**src/rtl/tpg_ctrl_pkg.sv**
```systemverilog
// -----------------------------------------------------------------------------
// tpg_ctrl_pkg
// Shared definitions for the test-pattern-generator mode controller:
//   - timing field indices (order of the table columns and of wr_idx)
//   - controller FSM state encoding
//   - small elaboration helpers
// -----------------------------------------------------------------------------
package tpg_ctrl_pkg;

    // Number of timing fields per mode entry
    localparam int N_FIELDS = 10;

    // Field indices, as used on wr_idx
    localparam logic [3:0] F_HS_START   = 4'd0;
    localparam logic [3:0] F_HS_END     = 4'd1;
    localparam logic [3:0] F_HACT_START = 4'd2;
    localparam logic [3:0] F_HACT_END   = 4'd3;
    localparam logic [3:0] F_H_END      = 4'd4;
    localparam logic [3:0] F_VS_START   = 4'd5;
    localparam logic [3:0] F_VS_END     = 4'd6;
    localparam logic [3:0] F_VACT_START = 4'd7;
    localparam logic [3:0] F_VACT_END   = 4'd8;
    localparam logic [3:0] F_V_END      = 4'd9;

    // Controller states
    typedef enum logic [1:0] {
        ST_IDLE    = 2'd0,
        ST_RUN     = 2'd1,
        ST_WAIT_VS = 2'd2,
        ST_HOLD    = 2'd3
    } state_e;

    // Index width for n entries, never narrower than one bit
    function automatic int clog2_min1(input int n);
        return (n > 32'sd1) ? $clog2(n) : 32'sd1;
    endfunction

    // Fields 5..8 are vertical and only V_BITS wide; tV_END is H_BITS wide
    function automatic logic is_v_field(input logic [3:0] idx);
        return (idx >= F_VS_START) && (idx <= F_VACT_END);
    endfunction

endpackage

```
**src/rtl/tpg_mode_table.sv**
```systemverilog
// -----------------------------------------------------------------------------
// tpg_mode_table
// Register file of N_MODES timing entries, N_FIELDS fields each.
// Ports:
//   clk, rst_n            clock, async active-low reset (clears every field)
//   wr_en/wr_mode/wr_idx/wr_data
//                         single write port; wr_idx > 9 is ignored, vertical
//                         fields keep only the low V_BITS, others low H_BITS
//   rd_mode / rd_fields   combinational read of a whole entry
//   chk_mode / chk_ok     combinational "tH_END and tV_END both nonzero" check
// The read ports see the stored value, so a write in the same cycle as a
// read returns the old contents.
// -----------------------------------------------------------------------------
module tpg_mode_table
    import tpg_ctrl_pkg::*;
#(
    parameter int H_BITS  = 12,
    parameter int V_BITS  = 12,
    parameter int N_MODES = 4,
    parameter int M_BITS  = 2,
    localparam int D_BITS = (H_BITS > V_BITS) ? H_BITS : V_BITS
) (
    input  logic              clk,
    input  logic              rst_n,
    input  logic              wr_en,
    input  logic [M_BITS-1:0] wr_mode,
    input  logic [3:0]        wr_idx,
    input  logic [D_BITS-1:0] wr_data,
    input  logic [M_BITS-1:0] rd_mode,
    output logic [D_BITS-1:0] rd_fields [N_FIELDS],
    input  logic [M_BITS-1:0] chk_mode,
    output logic              chk_ok
);

    logic [D_BITS-1:0] tab_q [N_MODES][N_FIELDS];
    logic [D_BITS-1:0] tab_d [N_MODES][N_FIELDS];

    // Trim a write value to the width of the field it lands in
    function automatic logic [D_BITS-1:0] field_mask(input logic [3:0] idx,
                                                     input logic [D_BITS-1:0] d);
        logic [D_BITS-1:0] m;
        if (is_v_field(idx)) begin
            m = D_BITS'({V_BITS{1'b1}});
        end else begin
            m = D_BITS'({H_BITS{1'b1}});
        end
        return d & m;
    endfunction

    // Next table contents: one field updated on a legal write
    always_comb begin
        tab_d = tab_q;
        if (wr_en && (int'(wr_idx) < N_FIELDS) && (int'(wr_mode) < N_MODES)) begin
            tab_d[wr_mode][wr_idx] = field_mask(wr_idx, wr_data);
        end else begin
            tab_d = tab_q;
        end
    end

    // Whole-entry read for the timing load
    always_comb begin
        for (int f = 0; f < N_FIELDS; f++) begin
            rd_fields[f] = '0;
        end
        if (int'(rd_mode) < N_MODES) begin
            rd_fields = tab_q[rd_mode];
        end else begin
            for (int f = 0; f < N_FIELDS; f++) begin
                rd_fields[f] = '0;
            end
        end
    end

    // Validity check of the entry being offered on the select port
    always_comb begin
        chk_ok = 1'b0;
        if (int'(chk_mode) < N_MODES) begin
            chk_ok = (tab_q[chk_mode][F_H_END] != '0) && (tab_q[chk_mode][F_V_END] != '0);
        end else begin
            chk_ok = 1'b0;
        end
    end

    // Table storage
    always_ff @(posedge clk or negedge rst_n) begin
        if (!rst_n) begin
            for (int m = 0; m < N_MODES; m++) begin
                for (int f = 0; f < N_FIELDS; f++) begin
                    tab_q[m][f] <= '0;
                end
            end
        end else begin
            tab_q <= tab_d;
        end
    end

endmodule

```
**src/rtl/tpg_mode_ctrl.sv**
```systemverilog
// -----------------------------------------------------------------------------
// tpg_mode_ctrl
// Mode controller for the video test pattern generator. Holds a table of
// timing sets and drives the generator from one active copy. A select from
// RUN waits for the next rising edge of vs_q, then loads the new timings and
// holds the generator in reset for HOLD_CYC cycles, so each frame uses a
// single consistent timing set.
//
// Ports:
//   clk, rst_n                 clock, async active-low reset
//   wr_en/wr_mode/wr_idx/wr_data  table write port
//   sel_valid/sel_ready/sel_mode  mode-select handshake
//   sel_err                    one-cycle pulse on a rejected select (or watchdog)
//   vs_q                       vertical sync from the generator
//   tpg_rst_n                  synchronous active-low reset to the generator
//   busy                       high while waiting for a frame edge or holding
//   active_mode                mode currently applied
//   tHS_START .. tV_END        timing outputs to the generator (all registered)
//
// Optional feature: define TPG_MODE_CTRL_TIMEOUT_EN to add a TO_BITS watchdog
// that forces the switch when no frame edge arrives while waiting.
// -----------------------------------------------------------------------------
module tpg_mode_ctrl
    import tpg_ctrl_pkg::*;
#(
    parameter int H_BITS   = 12,
    parameter int V_BITS   = 12,
    parameter int N_MODES  = 4,
    parameter int HOLD_CYC = 4,
    parameter int TO_BITS  = 24,
    localparam int M_BITS  = clog2_min1(N_MODES),
    localparam int D_BITS  = (H_BITS > V_BITS) ? H_BITS : V_BITS
) (
    input  logic              clk,
    input  logic              rst_n,
    input  logic              wr_en,
    input  logic [M_BITS-1:0] wr_mode,
    input  logic [3:0]        wr_idx,
    input  logic [D_BITS-1:0] wr_data,
    input  logic              sel_valid,
    output logic              sel_ready,
    input  logic [M_BITS-1:0] sel_mode,
    output logic              sel_err,
    input  logic              vs_q,
    output logic              tpg_rst_n,
    output logic              busy,
    output logic [M_BITS-1:0] active_mode,
    output logic [H_BITS-1:0] tHS_START,
    output logic [H_BITS-1:0] tHS_END,
    output logic [H_BITS-1:0] tHACT_START,
    output logic [H_BITS-1:0] tHACT_END,
    output logic [H_BITS-1:0] tH_END,
    output logic [V_BITS-1:0] tVS_START,
    output logic [V_BITS-1:0] tVS_END,
    output logic [V_BITS-1:0] tVACT_START,
    output logic [V_BITS-1:0] tVACT_END,
    output logic [H_BITS-1:0] tV_END
);

    localparam logic [7:0] HOLD_LOAD = 8'(HOLD_CYC - 32'sd1);

    state_e            state_q, state_d;
    logic              vs_d_q;          // vs_q delayed one cycle, for edge detect
    logic [7:0]        hold_cnt_q, hold_cnt_d;
    logic [M_BITS-1:0] pend_q, pend_d;  // mode waiting for the frame edge
    logic              sel_err_q, sel_err_d;
    logic              sel_ready_q, sel_ready_d;
    logic              tpg_rst_n_q, tpg_rst_n_d;
    logic              busy_q, busy_d;
    logic [M_BITS-1:0] active_mode_q, active_mode_d;
    logic [D_BITS-1:0] tim_q [N_FIELDS];
    logic [D_BITS-1:0] tim_d [N_FIELDS];

    logic              sel_fire_s;
    logic              sel_ok_s;
    logic              vs_rise_s;
    logic              load_s;
    logic              to_expire_s;
    logic [M_BITS-1:0] rd_mode_s;
    logic [D_BITS-1:0] rd_fields_s [N_FIELDS];

    assign sel_fire_s = sel_valid & sel_ready_q;
    assign vs_rise_s  = vs_q & ~vs_d_q;
    // While waiting, the load address is the pending mode, not the live port
    assign rd_mode_s  = (state_q == ST_WAIT_VS) ? pend_q : sel_mode;

    tpg_mode_table #(
        .H_BITS  (H_BITS),
        .V_BITS  (V_BITS),
        .N_MODES (N_MODES),
        .M_BITS  (M_BITS)
    ) u_table (
        .clk       (clk),
        .rst_n     (rst_n),
        .wr_en     (wr_en),
        .wr_mode   (wr_mode),
        .wr_idx    (wr_idx),
        .wr_data   (wr_data),
        .rd_mode   (rd_mode_s),
        .rd_fields (rd_fields_s),
        .chk_mode  (sel_mode),
        .chk_ok    (sel_ok_s)
    );

`ifdef TPG_MODE_CTRL_TIMEOUT_EN
    logic [TO_BITS-1:0] to_cnt_q, to_cnt_d;
    logic [TO_BITS-1:0] to_inc_s;

    assign to_inc_s    = to_cnt_q + TO_BITS'(1'b1);
    // Fire on the cycle the count would reach all-ones
    assign to_expire_s = (state_q == ST_WAIT_VS) && (to_inc_s == '1);

    // Watchdog next value: clear on WAIT_VS entry, count while waiting
    always_comb begin
        to_cnt_d = to_cnt_q;
        if ((state_q != ST_WAIT_VS) && (state_d == ST_WAIT_VS)) begin
            to_cnt_d = '0;
        end else if (state_q == ST_WAIT_VS) begin
            to_cnt_d = to_inc_s;
        end else begin
            to_cnt_d = to_cnt_q;
        end
    end

    // Watchdog counter
    always_ff @(posedge clk or negedge rst_n) begin
        if (!rst_n) begin
            to_cnt_q <= '0;
        end else begin
            to_cnt_q <= to_cnt_d;
        end
    end
`else
    assign to_expire_s = 1'b0;
    // TO_BITS only sizes the watchdog; this empty block keeps it referenced.
    if (TO_BITS > 0) begin : g_no_watchdog
    end
`endif

    // FSM next state, hold counter and select handling
    always_comb begin
        state_d    = state_q;
        pend_d     = pend_q;
        hold_cnt_d = hold_cnt_q;
        sel_err_d  = 1'b0;
        load_s     = 1'b0;
        case (state_q)
            ST_IDLE: begin
                if (sel_fire_s) begin
                    if (sel_ok_s) begin
                        state_d = ST_HOLD;
                        load_s  = 1'b1;
                    end else begin
                        sel_err_d = 1'b1;
                    end
                end else begin
                    state_d = ST_IDLE;
                end
            end
            ST_RUN: begin
                if (sel_fire_s) begin
                    if (sel_ok_s) begin
                        state_d = ST_WAIT_VS;
                        pend_d  = sel_mode;
                    end else begin
                        sel_err_d = 1'b1;
                    end
                end else begin
                    state_d = ST_RUN;
                end
            end
            ST_WAIT_VS: begin
                if (vs_rise_s) begin
                    state_d = ST_HOLD;
                    load_s  = 1'b1;
                end else if (to_expire_s) begin
                    state_d   = ST_HOLD;
                    load_s    = 1'b1;
                    sel_err_d = 1'b1;
                end else begin
                    state_d = ST_WAIT_VS;
                end
            end
            ST_HOLD: begin
                if (hold_cnt_q == 8'd0) begin
                    state_d = ST_RUN;
                end else begin
                    hold_cnt_d = hold_cnt_q - 8'd1;
                end
            end
            default: begin
                state_d = ST_IDLE;
            end
        endcase
        if (load_s) begin
            hold_cnt_d = HOLD_LOAD;
        end else begin
            hold_cnt_d = hold_cnt_d;
        end
    end

    // Registered outputs derived from the next state and the load strobe
    always_comb begin
        sel_ready_d   = (state_d == ST_IDLE) || (state_d == ST_RUN);
        tpg_rst_n_d   = (state_d == ST_RUN) || (state_d == ST_WAIT_VS);
        busy_d        = (state_d == ST_WAIT_VS) || (state_d == ST_HOLD);
        active_mode_d = active_mode_q;
        tim_d         = tim_q;
        if (load_s) begin
            active_mode_d = rd_mode_s;
            tim_d         = rd_fields_s;
        end else begin
            active_mode_d = active_mode_q;
            tim_d         = tim_q;
        end
    end

    // Controller state and output registers
    always_ff @(posedge clk or negedge rst_n) begin
        if (!rst_n) begin
            state_q       <= ST_IDLE;
            vs_d_q        <= 1'b0;
            hold_cnt_q    <= 8'd0;
            pend_q        <= '0;
            sel_err_q     <= 1'b0;
            sel_ready_q   <= 1'b1;
            tpg_rst_n_q   <= 1'b0;
            busy_q        <= 1'b0;
            active_mode_q <= '0;
            for (int f = 0; f < N_FIELDS; f++) begin
                tim_q[f] <= '0;
            end
        end else begin
            state_q       <= state_d;
            vs_d_q        <= vs_q;
            hold_cnt_q    <= hold_cnt_d;
            pend_q        <= pend_d;
            sel_err_q     <= sel_err_d;
            sel_ready_q   <= sel_ready_d;
            tpg_rst_n_q   <= tpg_rst_n_d;
            busy_q        <= busy_d;
            active_mode_q <= active_mode_d;
            tim_q         <= tim_d;
        end
    end

    assign sel_ready   = sel_ready_q;
    assign sel_err     = sel_err_q;
    assign tpg_rst_n   = tpg_rst_n_q;
    assign busy        = busy_q;
    assign active_mode = active_mode_q;

    assign tHS_START   = tim_q[F_HS_START][H_BITS-1:0];
    assign tHS_END     = tim_q[F_HS_END][H_BITS-1:0];
    assign tHACT_START = tim_q[F_HACT_START][H_BITS-1:0];
    assign tHACT_END   = tim_q[F_HACT_END][H_BITS-1:0];
    assign tH_END      = tim_q[F_H_END][H_BITS-1:0];
    assign tVS_START   = tim_q[F_VS_START][V_BITS-1:0];
    assign tVS_END     = tim_q[F_VS_END][V_BITS-1:0];
    assign tVACT_START = tim_q[F_VACT_START][V_BITS-1:0];
    assign tVACT_END   = tim_q[F_VACT_END][V_BITS-1:0];
    assign tV_END      = tim_q[F_V_END][H_BITS-1:0];

endmodule

```
**config.mk**
```make
export PLATFORM = asap7
export DESIGN_NAME = tpg_mode_ctrl
export DESIGN_NICKNAME = d
export VERILOG_FILES = /design/src/rtl/tpg_ctrl_pkg.sv /design/src/rtl/tpg_mode_table.sv /design/src/rtl/tpg_mode_ctrl.sv
export SDC_FILE = /design/constraint.sdc
export NUM_CORES = 1
export LEC_CHECK = 0
export BUFFER_PORTS_ARGS = -buffer_cell BUFx2_ASAP7_75t_R
export CORE_MARGIN = 2.5
export CORE_UTILIZATION = 40
export CORNER = TC
export CTS_BUF_LIST = BUFx2_ASAP7_75t_R
export DETAILED_ROUTE_END_ITERATION = 12
export HOLD_SLACK_MARGIN = 12.0
export PLACE_DENSITY_LB_ADDON = 0.3
export REMOVE_ABC_BUFFERS = 1
export SETUP_SLACK_MARGIN = 15.0
export SLEW_MARGIN = 5
export SYNTH_ARGS = -nofsm -noshare
export SYNTH_HDL_FRONTEND = slang
export SYNTH_SLANG_ARGS = --single-unit
```
**constraint.sdc**
```tcl
# times in ps, capacitances in fF
create_clock -name clk -period 370 [get_ports clk]
set_input_delay 37 -clock clk [delete_from_list [all_inputs] [get_ports clk]]
set_output_delay 37 -clock clk [all_outputs]
set_load 10 [all_outputs]
```
Yosys cells after proc, flatten, opt, wreduce, memory -nomap -nowiden
Cells that the tools add are included.
{"block": "totals", "memories": 0, "romBits": 0, "mem_bits_rw": 0, "latchBits": 0, "ff_bits": 619, "out_inout_bits": 126, "elab_cells": 128, "input_bits": 25}
{"block": "classes", "n_shift": 0, "mul": 0, "magnitude_cmp": 7, "n_addsub": 1, "n_reduce_logical": 16, "n_mux": 30, "div": 0, "eq_ne": 7, "bitwise_logic": 8}
{"cell": "$bmux 120 s2", "n": 2}
{"cell": "$bwmux 480", "n": 1}
{"cell": "$mux 120", "n": 3}
{"cell": "$demux 120 s2", "n": 1}
{"cell": "$mux 72", "n": 2}
{"cell": "$demux 12 s4", "n": 1}
{"cell": "$mux 12", "n": 2}
{"cell": "$mux 8", "n": 3}
{"cell": "$reduce_bool 12->1", "n": 2}
{"cell": "$and 12x12->12", "n": 1}
{"cell": "$mux 2", "n": 6}
{"cell": "$ge 3x3->1 const B", "n": 3}
{"cell": "$not 2->3", "n": 3}
{"cell": "$eq 2x2->1 const B", "n": 4}
{"cell": "$logic_not 8->1", "n": 1}
{"cell": "$pmux 2 s4", "n": 1}
{"cell": "$sub 8x1->8 const B", "n": 1}
{"cell": "$mux 1", "n": 7}
{"cell": "$ge 5x5->1 const B", "n": 1}
{"cell": "$lt 5x1->1 const B", "n": 1}
{"cell": "$not 4->5", "n": 1}
{"cell": "$eq 2x1->1 const B", "n": 2}
{"cell": "$logic_and 1x1->1", "n": 4}
{"cell": "$logic_not 2->1", "n": 2}
{"cell": "11 further kinds", "n": 14}

Depth between registers and ports, before layout
Gate-level depths: netlist (run 1).
{"block": "logic_depth", "ltp_word": 11, "ltp_mapped": 10, "ltp_nobuf": 6}

Cells and area by module
A second synthesis (run 1) with hierarchy kept.
{"block": "unflattened", "hier_cells": 3286, "area_unflattened_um2": 469.097}
{"module": "tpg_mode_table", "area_per_inst_um2": 379.503, "seq_area_each_um2": 181.958, "instances": 1, "cells_each": 2672}
{"module": "tpg_mode_ctrl", "area_per_inst_um2": 89.594, "seq_area_each_um2": 52.313, "instances": 1, "cells_each": 614}

Least setup slack after synthesis (run 1)
OpenSTA, ideal clock, no wires.
{"block": "synth_timing", "path_type": "reg2reg", "start": "reg sel_ready_q, in the netlist sel_ready", "end": "reg tim_q, in the netlist tHACT_END[0]", "setup_ps": 20.0, "slack_ps": 59.2, "path_stages_with_launch": 9, "required_ps": 350.0, "path_buffers": 2, "arrival_ps": 290.8, "period_less_slack_ps": 310.8, "path_cell_list": "DFFASRHQNx1 > INVx1 > AND3x1 > INVx1 > AO21x2 > NAND2x2 > BUFx3 > BUFx2 > OA21x2"}
{"block": "synth_between", "elab_chain_cells": 3}
{"element": "start, declared", "line_no": "tpg_mode_ctrl.sv:67", "rtl": "logic sel_ready_q, sel_ready_d;"}
{"element": "start signal, assigned", "line_no": "tpg_mode_ctrl.sv:239", "rtl": "sel_ready_q <= sel_ready_d;"}
{"element": "$and 1x1->1", "line_no": "tpg_mode_ctrl.sv:82", "rtl": "assign sel_fire_s = sel_valid & sel_ready_q;"}
{"element": "$mux 1", "line_no": "tpg_mode_ctrl.sv:149", "rtl": "if (sel_fire_s) begin"}
{"element": "$pmux 1 s2", "line_no": "tpg_mode_ctrl.sv:147", "rtl": "case (state_q)"}
{"element": "end signal, assigned", "line_no": "tpg_mode_ctrl.sv:243", "rtl": "tim_q <= tim_d;"}
{"element": "end, declared", "line_no": "tpg_mode_ctrl.sv:71", "rtl": "logic [D_BITS-1:0] tim_q [N_FIELDS];"}
No other way between the ends.
A chain may end at the register's enable or synchronous reset.

Final worst setup path (run 1)
{"block": "layout_timing", "start": "reg state_q[0]", "end": "reg tim_q, in the netlist tVACT_START[11]"}
{"block": "layout_between", "elab_chain_cells": 6, "elab_cells_between_ends": 8, "classes_between": "eq/ne (1); mux (5); bitwise (1); reduce/logical (1)"}
{"element": "start, declared", "line_no": "tpg_mode_ctrl.sv:62", "rtl": "state_e state_q, state_d;"}
{"element": "start signal, assigned", "line_no": "tpg_mode_ctrl.sv:234", "rtl": "state_q <= state_d;"}
{"element": "$eq 2x2->1", "line_no": "tpg_mode_ctrl.sv:85, tpg_mode_ctrl.sv:147"}
{"element": "$mux 2", "line_no": "tpg_mode_ctrl.sv:85", "rtl": "assign rd_mode_s = (state_q == ST_WAIT_VS) ? pend_q : sel_mode;"}
{"element": "$not 2->3 (implied by the code)", "line_no": "tpg_mode_table.sv:66", "rtl": "rd_fields = tab_q[rd_mode];"}
{"element": "$bmux 120 s2", "line_no": "tpg_mode_table.sv:66"}
{"element": "$mux 120 (implied by the code) (2 in a row)", "line_no": "tpg_mode_table.sv:66"}
Several ways; a longest one is shown, not always the timed one. The select of a mux whose other input is x is not followed.

==> impl_summary.log, run 1 <==
[metrics] netlist area before placement: around 450 um^2
[metrics] drt first pass iters: 4
[metrics] Post-DP HPWL: around 6700 um
[metrics] Critical Path, Cell by Cell: INVx2, OR3x2, BUFx3, BUFx24, AO21x1, OAI21x1, AO221x1, OA21x2
[metrics] global route overflow: 0
[metrics] non-filler cells in the finished layout: ~4200
[metrics] Max clock buf depth: 3
[metrics] WP data arrival: about 480 ps
[metrics] Power Density: 15100 nW/um^2
[metrics] pin count of the biggest net entering global routing: 99
[metrics] fillcell total: 5683
[metrics] Fmax achieved: about 2.7 GHz
[metrics] Top FF cell, synth: DFFASRHQNx1_ASAP7_75t_R
[metrics] flip-flop and latch count after synthesis: around 620
[metrics] run status: finished with violations
[metrics] tightest slew margin relative to the limit: 0.192
[metrics] Die X-Extent: 38.5 um
[metrics] number of routed nets with antenna violations: 0
[metrics] ranking of synthesized cells by instance count: DFFASRHQNx1_ASAP7_75t_R, AO21x1_ASAP7_75t_R, NOR2x1_ASAP7_75t_R
[metrics] share of post-route cells with drive strength above 1: 0.208
[metrics] Max stage delay cell, worst path: DFFASRHQNx1_ASAP7_75t_R
[metrics] footprint of the multi-input gates: between 150 and 200 um^2
[metrics] total number of vias: between 30000 and 40000
[metrics] startpoint-to-endpoint class of the critical path: reg -> reg
[metrics] distinct cell type count after synthesis: 32
[metrics] flip-flop count of the largest register after layout: between 400 and 500
[metrics] Final Cycle Share: 1.00
[metrics] Final Total Pwr: just under 8 mW
[metrics] Die Ht: around 39 um
[metrics] Max Slew Vio Count: 0
[metrics] endpoints failing setup: 2
[metrics] RSZ-0062 raised after global routing: true
[metrics] number of maximum-capacitance violations: 0
[metrics] via-per-instance ratio: around 7.7
[metrics] cell count after placement: about 3800
[metrics] count of clock tree sinks: slightly above 600
[metrics] transition time at the pin with the least slew margin: about 260 ps
[metrics] setup slack after placement: 22.8 ps
[metrics] final worst setup slack: -1.18 ps
[metrics] worst-path maximum fanout: approximately 80
[metrics] Worst Hold Margin: slightly above 30 ps
[metrics] Final Hold Violating Endpoints: 0
[metrics] vias in the first global route: 28000
[metrics] Skew-Pair Late Insertion Delay: around 140 ps
[metrics] worst setup skew after layout: 16.3 ps
[metrics] CP startpoint kind: flop
[metrics] global-route wire length before repair: about 17000 um
[metrics] routed length per instance: 2.75 um
[metrics] most numerous cell in the Yosys netlist: DFFASRHQNx1_ASAP7_75t_R
[metrics] clock tree from TritonCTS: done
[metrics] number of buffers added by the clock tree synthesis step: around 110
[metrics] violated checks: negative setup slack
[metrics] Max IR drop VDD: about 5300 uV
[metrics] fraction of the yosys area taken by sequential cells: 0.521
[metrics] gate count after technology mapping: roughly 2900
[metrics] share of Yosys cell area claimed by the top area cell type: 0.521
[metrics] required time of the worst setup path: roughly 480 ps
[metrics] Synthesis Warnings: 1
[metrics] highest cell delay on the worst timing path: roughly 69 ps
[metrics] path category of the worst min-delay check: in -> async
[metrics] total DRC errors in the routed layout: 0
[metrics] PortBufs: 150
[metrics] Net count, final: 3809
[metrics] total global routing track utilization: 0.0904
[metrics] routability congestion estimate: approximately 0.55
[metrics] top cells by area, synth: DFFASRHQNx1_ASAP7_75t_R, AO21x1_ASAP7_75t_R, NOR2x1_ASAP7_75t_R
[metrics] fraction of registers with async set/reset: 1.00
[metrics] Mean Syn Cell Area: about 0.15 um^2
[metrics] initial drt markers: roughly 800
[metrics] shortest clock period the worst path allows after layout: ~370 ps
[metrics] Area growth, synth to finish: 15.0%
[metrics] H-tree depth: 3
[metrics] area of all sequential standard cells: between 200 and 250 um^2
[metrics] cell at the root of the clock tree: BUFx2_ASAP7_75t_R
[metrics] Top Ports: roughly 150
[metrics] core area: ~1100 um^2
[metrics] post-synth top area cell: DFFASRHQNx1_ASAP7_75t_R
[metrics] post-detailed-routing wire length: roughly 11000 um
[metrics] Lkg Pwr: roughly 340 nW
[metrics] largest register by flop count: u_table.tab_q
[metrics] clock-pin transition on the worst setup and hold timing paths: about 27 ps
[metrics] full die area: ~1500 um^2
[metrics] effective utilization at floorplan: 0.404
[metrics] category of the worst setup path capture point: flop
[metrics] flop-to-flop setup slack: -1 ps
[metrics] number of antenna repair diodes: 0
[metrics] number of rows created at floorplan: between 100 and 150
## worst max-delay path: cells and delay by family, from the launching register on
| family | cells | cell delay, ps |
|---|---|---|
| DFF | 1 | 69 |
| and+or+nand+nor | 1 | 39 |
| buffers and inverters | 3 | 66 |
| AOI/OAI and AO/OA | 4 | 112 |
## kinds of logic after synthesis
group,count (synthesis),share of synthesized area
and+or+nand+nor,724,0.142
AOI/OAI and AO/OA,1115,0.269
other,1,0.0000973
buffers and inverters,449,0.0672
DFF,618,0.521
## per-stage QoR
step / area, um^2 / utilization / TNS [ps]
3_3_place_gp: 493 / 0.443 / 0
3_5_place_dp: 493 / 0.443 / 0
6_report: 517 / 0.465 / -1.43
2_1_floorplan: 453 / - / -176450
5_1_grt: 517 / 0.465 / 0
4_1_cts: 515 / 0.463 / 0
## layer usage
layer  track usage  part of all wire  routed length (um)  vias to the layer above
M2           0.221              0.37                4270                    18500
M4          0.0279              0.13                1500                      257
M6               0           0.00035                   4                        2
M5          0.0161             0.022                 246                        4
M1               -                 -                   -                    11200
M7               0                 0                   0                        -
M3           0.178              0.47                5430                     2131
## cell type report
| cell class | count | area share |
|---|---|---|
| Clock buffer | 160 | 0.0225 |
| Clock inverter | 21 | 0.00257 |
| Inverter | 151 | 0.0129 |
| Multi-Input combinational cell | 1839 | 0.358 |
| Sequential cell | 618 | 0.453 |
| Tap cell | 308 | 0.0174 |
| Tie cell | 618 | 0.0523 |
| Timing Repair Buffer | 447 | 0.0815 |
## report_power, final
part	leakage (nW)	switching [mW]	internal (mW)
combinational	211	2.42	1.47
clock	12.2	0.733	0.441
sequential	121	0.268	2.48
## timing repair
item	CTS	global route
setup buffers	7	18
hold buffers	111	7
pin swaps	0	18
endpoints found under the hold margin	1108	38
endpoints found under the setup margin	41	100
resized for setup	2	2
## path summary, 6_finish.rpt
kind / end / startpoint / cells past startpoint
max in group asynchronous: u_table.tab_q[111] / rst_n / 8
setup / recovery: tVACT_START[11] / state_q[0] / 8
hold / removal: u_table.tab_q[175] / rst_n / 7
setup reg to reg: tVACT_START[11] / state_q[0] / 8
min in group clk: u_table.tab_q[259] / wr_idx[2] / 7
hold reg to reg: hold_cnt_q[7] / hold_cnt_q[7] / 2
## layout by cell type, fill, tap and decap left out, drive strengths merged, types with 121 or more instances in the layout
cell and n:
DFFASRHQN 618, TIEHI 618, AO21 608, BUF 607, NOR2 485, INV 172, AND3 154, OA21 130
OAI21 123, AO221 121
Note: power is estimated with default switching activity, not from simulation.
==> run 2: changes to the inputs <==
Settings changed: ABC_AREA set to 1.
==> run 2 against run 1 <==
Against the previous run: the run now ends clean; register-to-register slack improved by 5 ps; final area rose by 4.7%; synthesized cell count is 17% higher; utilization rose by 0.74 points; critical path depth is 1 lower; area after synthesis is 3.1% higher; clock power is essentially flat.
==> impl_summary.log, run 2 <==
[metrics] run status: finished, final reports clean
[metrics] Final Hold Violating Endpoints: 0
[metrics] core area: about 1100 um^2
[metrics] Area growth, synth to finish: 16.9%
[metrics] routability congestion estimate: between 0.5 and 0.6
[metrics] total number of vias: ~34000
[metrics] most common cell after layout, fill and taps aside: AO21x1_ASAP7_75t_R
[metrics] H-tree depth: 3
[metrics] top cells by area, synth: DFFASRHQNx1_ASAP7_75t_R, AO21x1_ASAP7_75t_R, NOR2x1_ASAP7_75t_R
[metrics] Detail Route M3 WL: just under 6000 um
[metrics] total DRC errors in the routed layout: 0
[metrics] CP startpoint kind: flop
[metrics] effective utilization at floorplan: 0.404
[metrics] largest register by flop count: u_table.tab_q
[metrics] count of clock tree sinks: ~620
[metrics] ranking of synthesized cells by instance count: AO21x1_ASAP7_75t_R, DFFASRHQNx1_ASAP7_75t_R, INVx1_ASAP7_75t_R
[metrics] vias in the first global route: between 20000 and 30000
[metrics] leading cell types in the layout, fill and taps excluded: AO21x1_ASAP7_75t_R, DFFASRHQNx1_ASAP7_75t_R, TIEHIx1_ASAP7_75t_R
[metrics] Max clock buf depth: 3
[metrics] routed length per instance: approximately 2.6 um
[metrics] Top FF cell, synth: DFFASRHQNx1_ASAP7_75t_R
[metrics] most numerous cell in the Yosys netlist: AO21x1_ASAP7_75t_R
[metrics] initial drt markers: just over 800
[metrics] worst setup skew after layout: 14.2 ps
[metrics] Synthesis Warnings: 1
[metrics] flip-flop and latch count after synthesis: between 600 and 700
[metrics] Skew-Pair Late Insertion Delay: 134 ps
[metrics] cell at the root of the clock tree: BUFx2_ASAP7_75t_R
[metrics] Die Ht: 39.0 um
[metrics] number of antenna repair diodes: 0
[metrics] Top Ports: around 150
[metrics] share of Yosys cell area claimed by the top area cell type: 0.505
[metrics] share of post-route cells with drive strength above 1: 0.219
[metrics] category of the worst setup path capture point: flop
[metrics] number of routed nets with antenna violations: 0
[metrics] via-per-instance ratio: approximately 7.2
[metrics] Max Slew Vio Count: 0
[metrics] number of maximum-capacitance violations: 0
[metrics] full die area: 1520 um^2
[metrics] Fmax achieved: between 2 and 3 GHz
[metrics] fraction of the yosys area taken by sequential cells: 0.505
[metrics] sum of routed wire segments on M2: roughly 4400 um
[metrics] clock tree from TritonCTS: done
[metrics] post-detailed-routing wire length: between 10000 and 15000 um
[metrics] Net count, final: 4363
[metrics] shortest clock period the worst path allows after layout: ~370 ps
[metrics] cell count after placement: 4399
[metrics] global route overflow: 0
[metrics] Mean Syn Cell Area: 0.136 um^2
[metrics] Power Density: 13700 nW/um^2
[metrics] path category of the worst min-delay check: in -> reg
[metrics] endpoints failing setup: 0
[metrics] post-synth top area cell: DFFASRHQNx1_ASAP7_75t_R
[metrics] summed negative setup slack over all endpoints: 0 ps
[metrics] WP data arrival: a little under 500 ps
[metrics] fraction of registers with async set/reset: 1.00
[metrics] distinct cell type count after synthesis: 27
[metrics] PortBufs: 150
[metrics] number of buffers added by the clock tree synthesis step: 109
[metrics] total global routing track utilization: 0.0921
[metrics] RSZ-0062 raised after global routing: true
[metrics] global-route wire length before repair: approximately 18000 um
[metrics] number of rows created at floorplan: approximately 130
[metrics] worst-path maximum fanout: 79
[metrics] Die X-Extent: a little under 40 um
[metrics] Max IR drop VDD: around 4500 uV
[metrics] flip-flop count of the largest register after layout: 480
[metrics] M4 wire length: 1500 um
[metrics] pin count of the biggest net entering global routing: 213
[metrics] Post-DP HPWL: ~7300 um
[metrics] netlist area before placement: roughly 460 um^2
[metrics] Lkg Pwr: 388 nW
[metrics] Final Cycle Share: 0.989
[metrics] gate count after technology mapping: about 3400
[metrics] clock-pin transition on the worst setup and hold timing paths: ~26 ps
[metrics] startpoint-to-endpoint class of the critical path: reg -> reg
[metrics] transition time at the pin with the least slew margin: roughly 190 ps
[metrics] tightest slew margin relative to the limit: 0.411
[metrics] drt first pass iters: 4
[metrics] required time of the worst setup path: between 400 and 500 ps
[metrics] non-filler cells in the finished layout: roughly 4700
==> run 2: metrics by stage <==
stage | util | power, mW | setup slack (ps) | cell area, um^2 | hold WS [ps]
floorplan | - | 5.34 | -1952 | 471 | 10.3
global placement | 0.446 | 6.13 | 17.8 | 511 | 46.0
detailed placement | 0.446 | 6.14 | 14.0 | 511 | 45.9
CTS | 0.466 | 7.34 | 10.7 | 534 | 12.9
global route | 0.473 | 7.72 | -0.311 | 542 | 13.3
finish | 0.473 | 7.45 | 4.21 | 542 | 29.7
==> run 2: metal layers <==
metal / part of all wire / track usage
M2: 0.37 / 0.222
M3: 0.49 / 0.186
M4: 0.12 / 0.0240
M5: 0.025 / 0.0161
M6: 0 / 0
M7: 0 / 0
==> run 2: cell families after synthesis <==
group | after synthesis | synth area share
compound gates | 1084 | 0.223
xor+xnor | 8 | 0.00277
buf+inv | 750 | 0.0882
flops | 618 | 0.505
other cells | 1 | 0.0000943
simple gates | 940 | 0.181
==> run 2: power by group <==
group	internal, mW	switching [mW]
sequential	2.04	0.259
clock	0.430	0.736
combinational	1.61	2.37
==> run 2: worst paths after layout <==
kind                                          from                  to  slack (ps)  cells after the start
worst max-delay path                          busy        tHACT_END[2]           4                      7
worst max register to register                busy        tHACT_END[2]           4                      7
max in group asynchronous                    rst_n           tH_END[4]         185                      7
min in group asynchronous                    rst_n    u_table.tab_q[1]          39                      6
worst min-delay path                     wr_idx[1]  u_table.tab_q[280]          30                      7
worst min register to register  u_table.tab_q[148]  u_table.tab_q[148]          69                      2
==> run 2: what timing repair did <==
action | in CTS | in global routing
gates cloned | 1 | 12
setup endpoints to repair | 83 | 130
pin swaps | 6 | 7
hold buffers | 98 | 13
setup buffers | 8 | 8
endpoints found under the hold margin | 803 | 49
==> run 2: area by class of cell <==
cell class,count,area [um^2]
clock inverter,26,1.59
fill,6023,605
timing repair buffer,463,46.5
sequential,618,234
tap,313,9.13
clock buffer,155,11.3
inverter,496,21.9
multi-input combinational,2032,190
tie,618,27.0
==> run 2: worst max-delay path, stage by stage (launching register included) <==
cell	delay [ps]
DFFASRHQNx1_ASAP7_75t_R	76
INVx3_ASAP7_75t_R	11
AO21x2_ASAP7_75t_R	35
BUFx24_ASAP7_75t_R	36
BUFx24_ASAP7_75t_R	52
AO21x1_ASAP7_75t_R	34
AO32x1_ASAP7_75t_R	38
AO21x1_ASAP7_75t_R	25
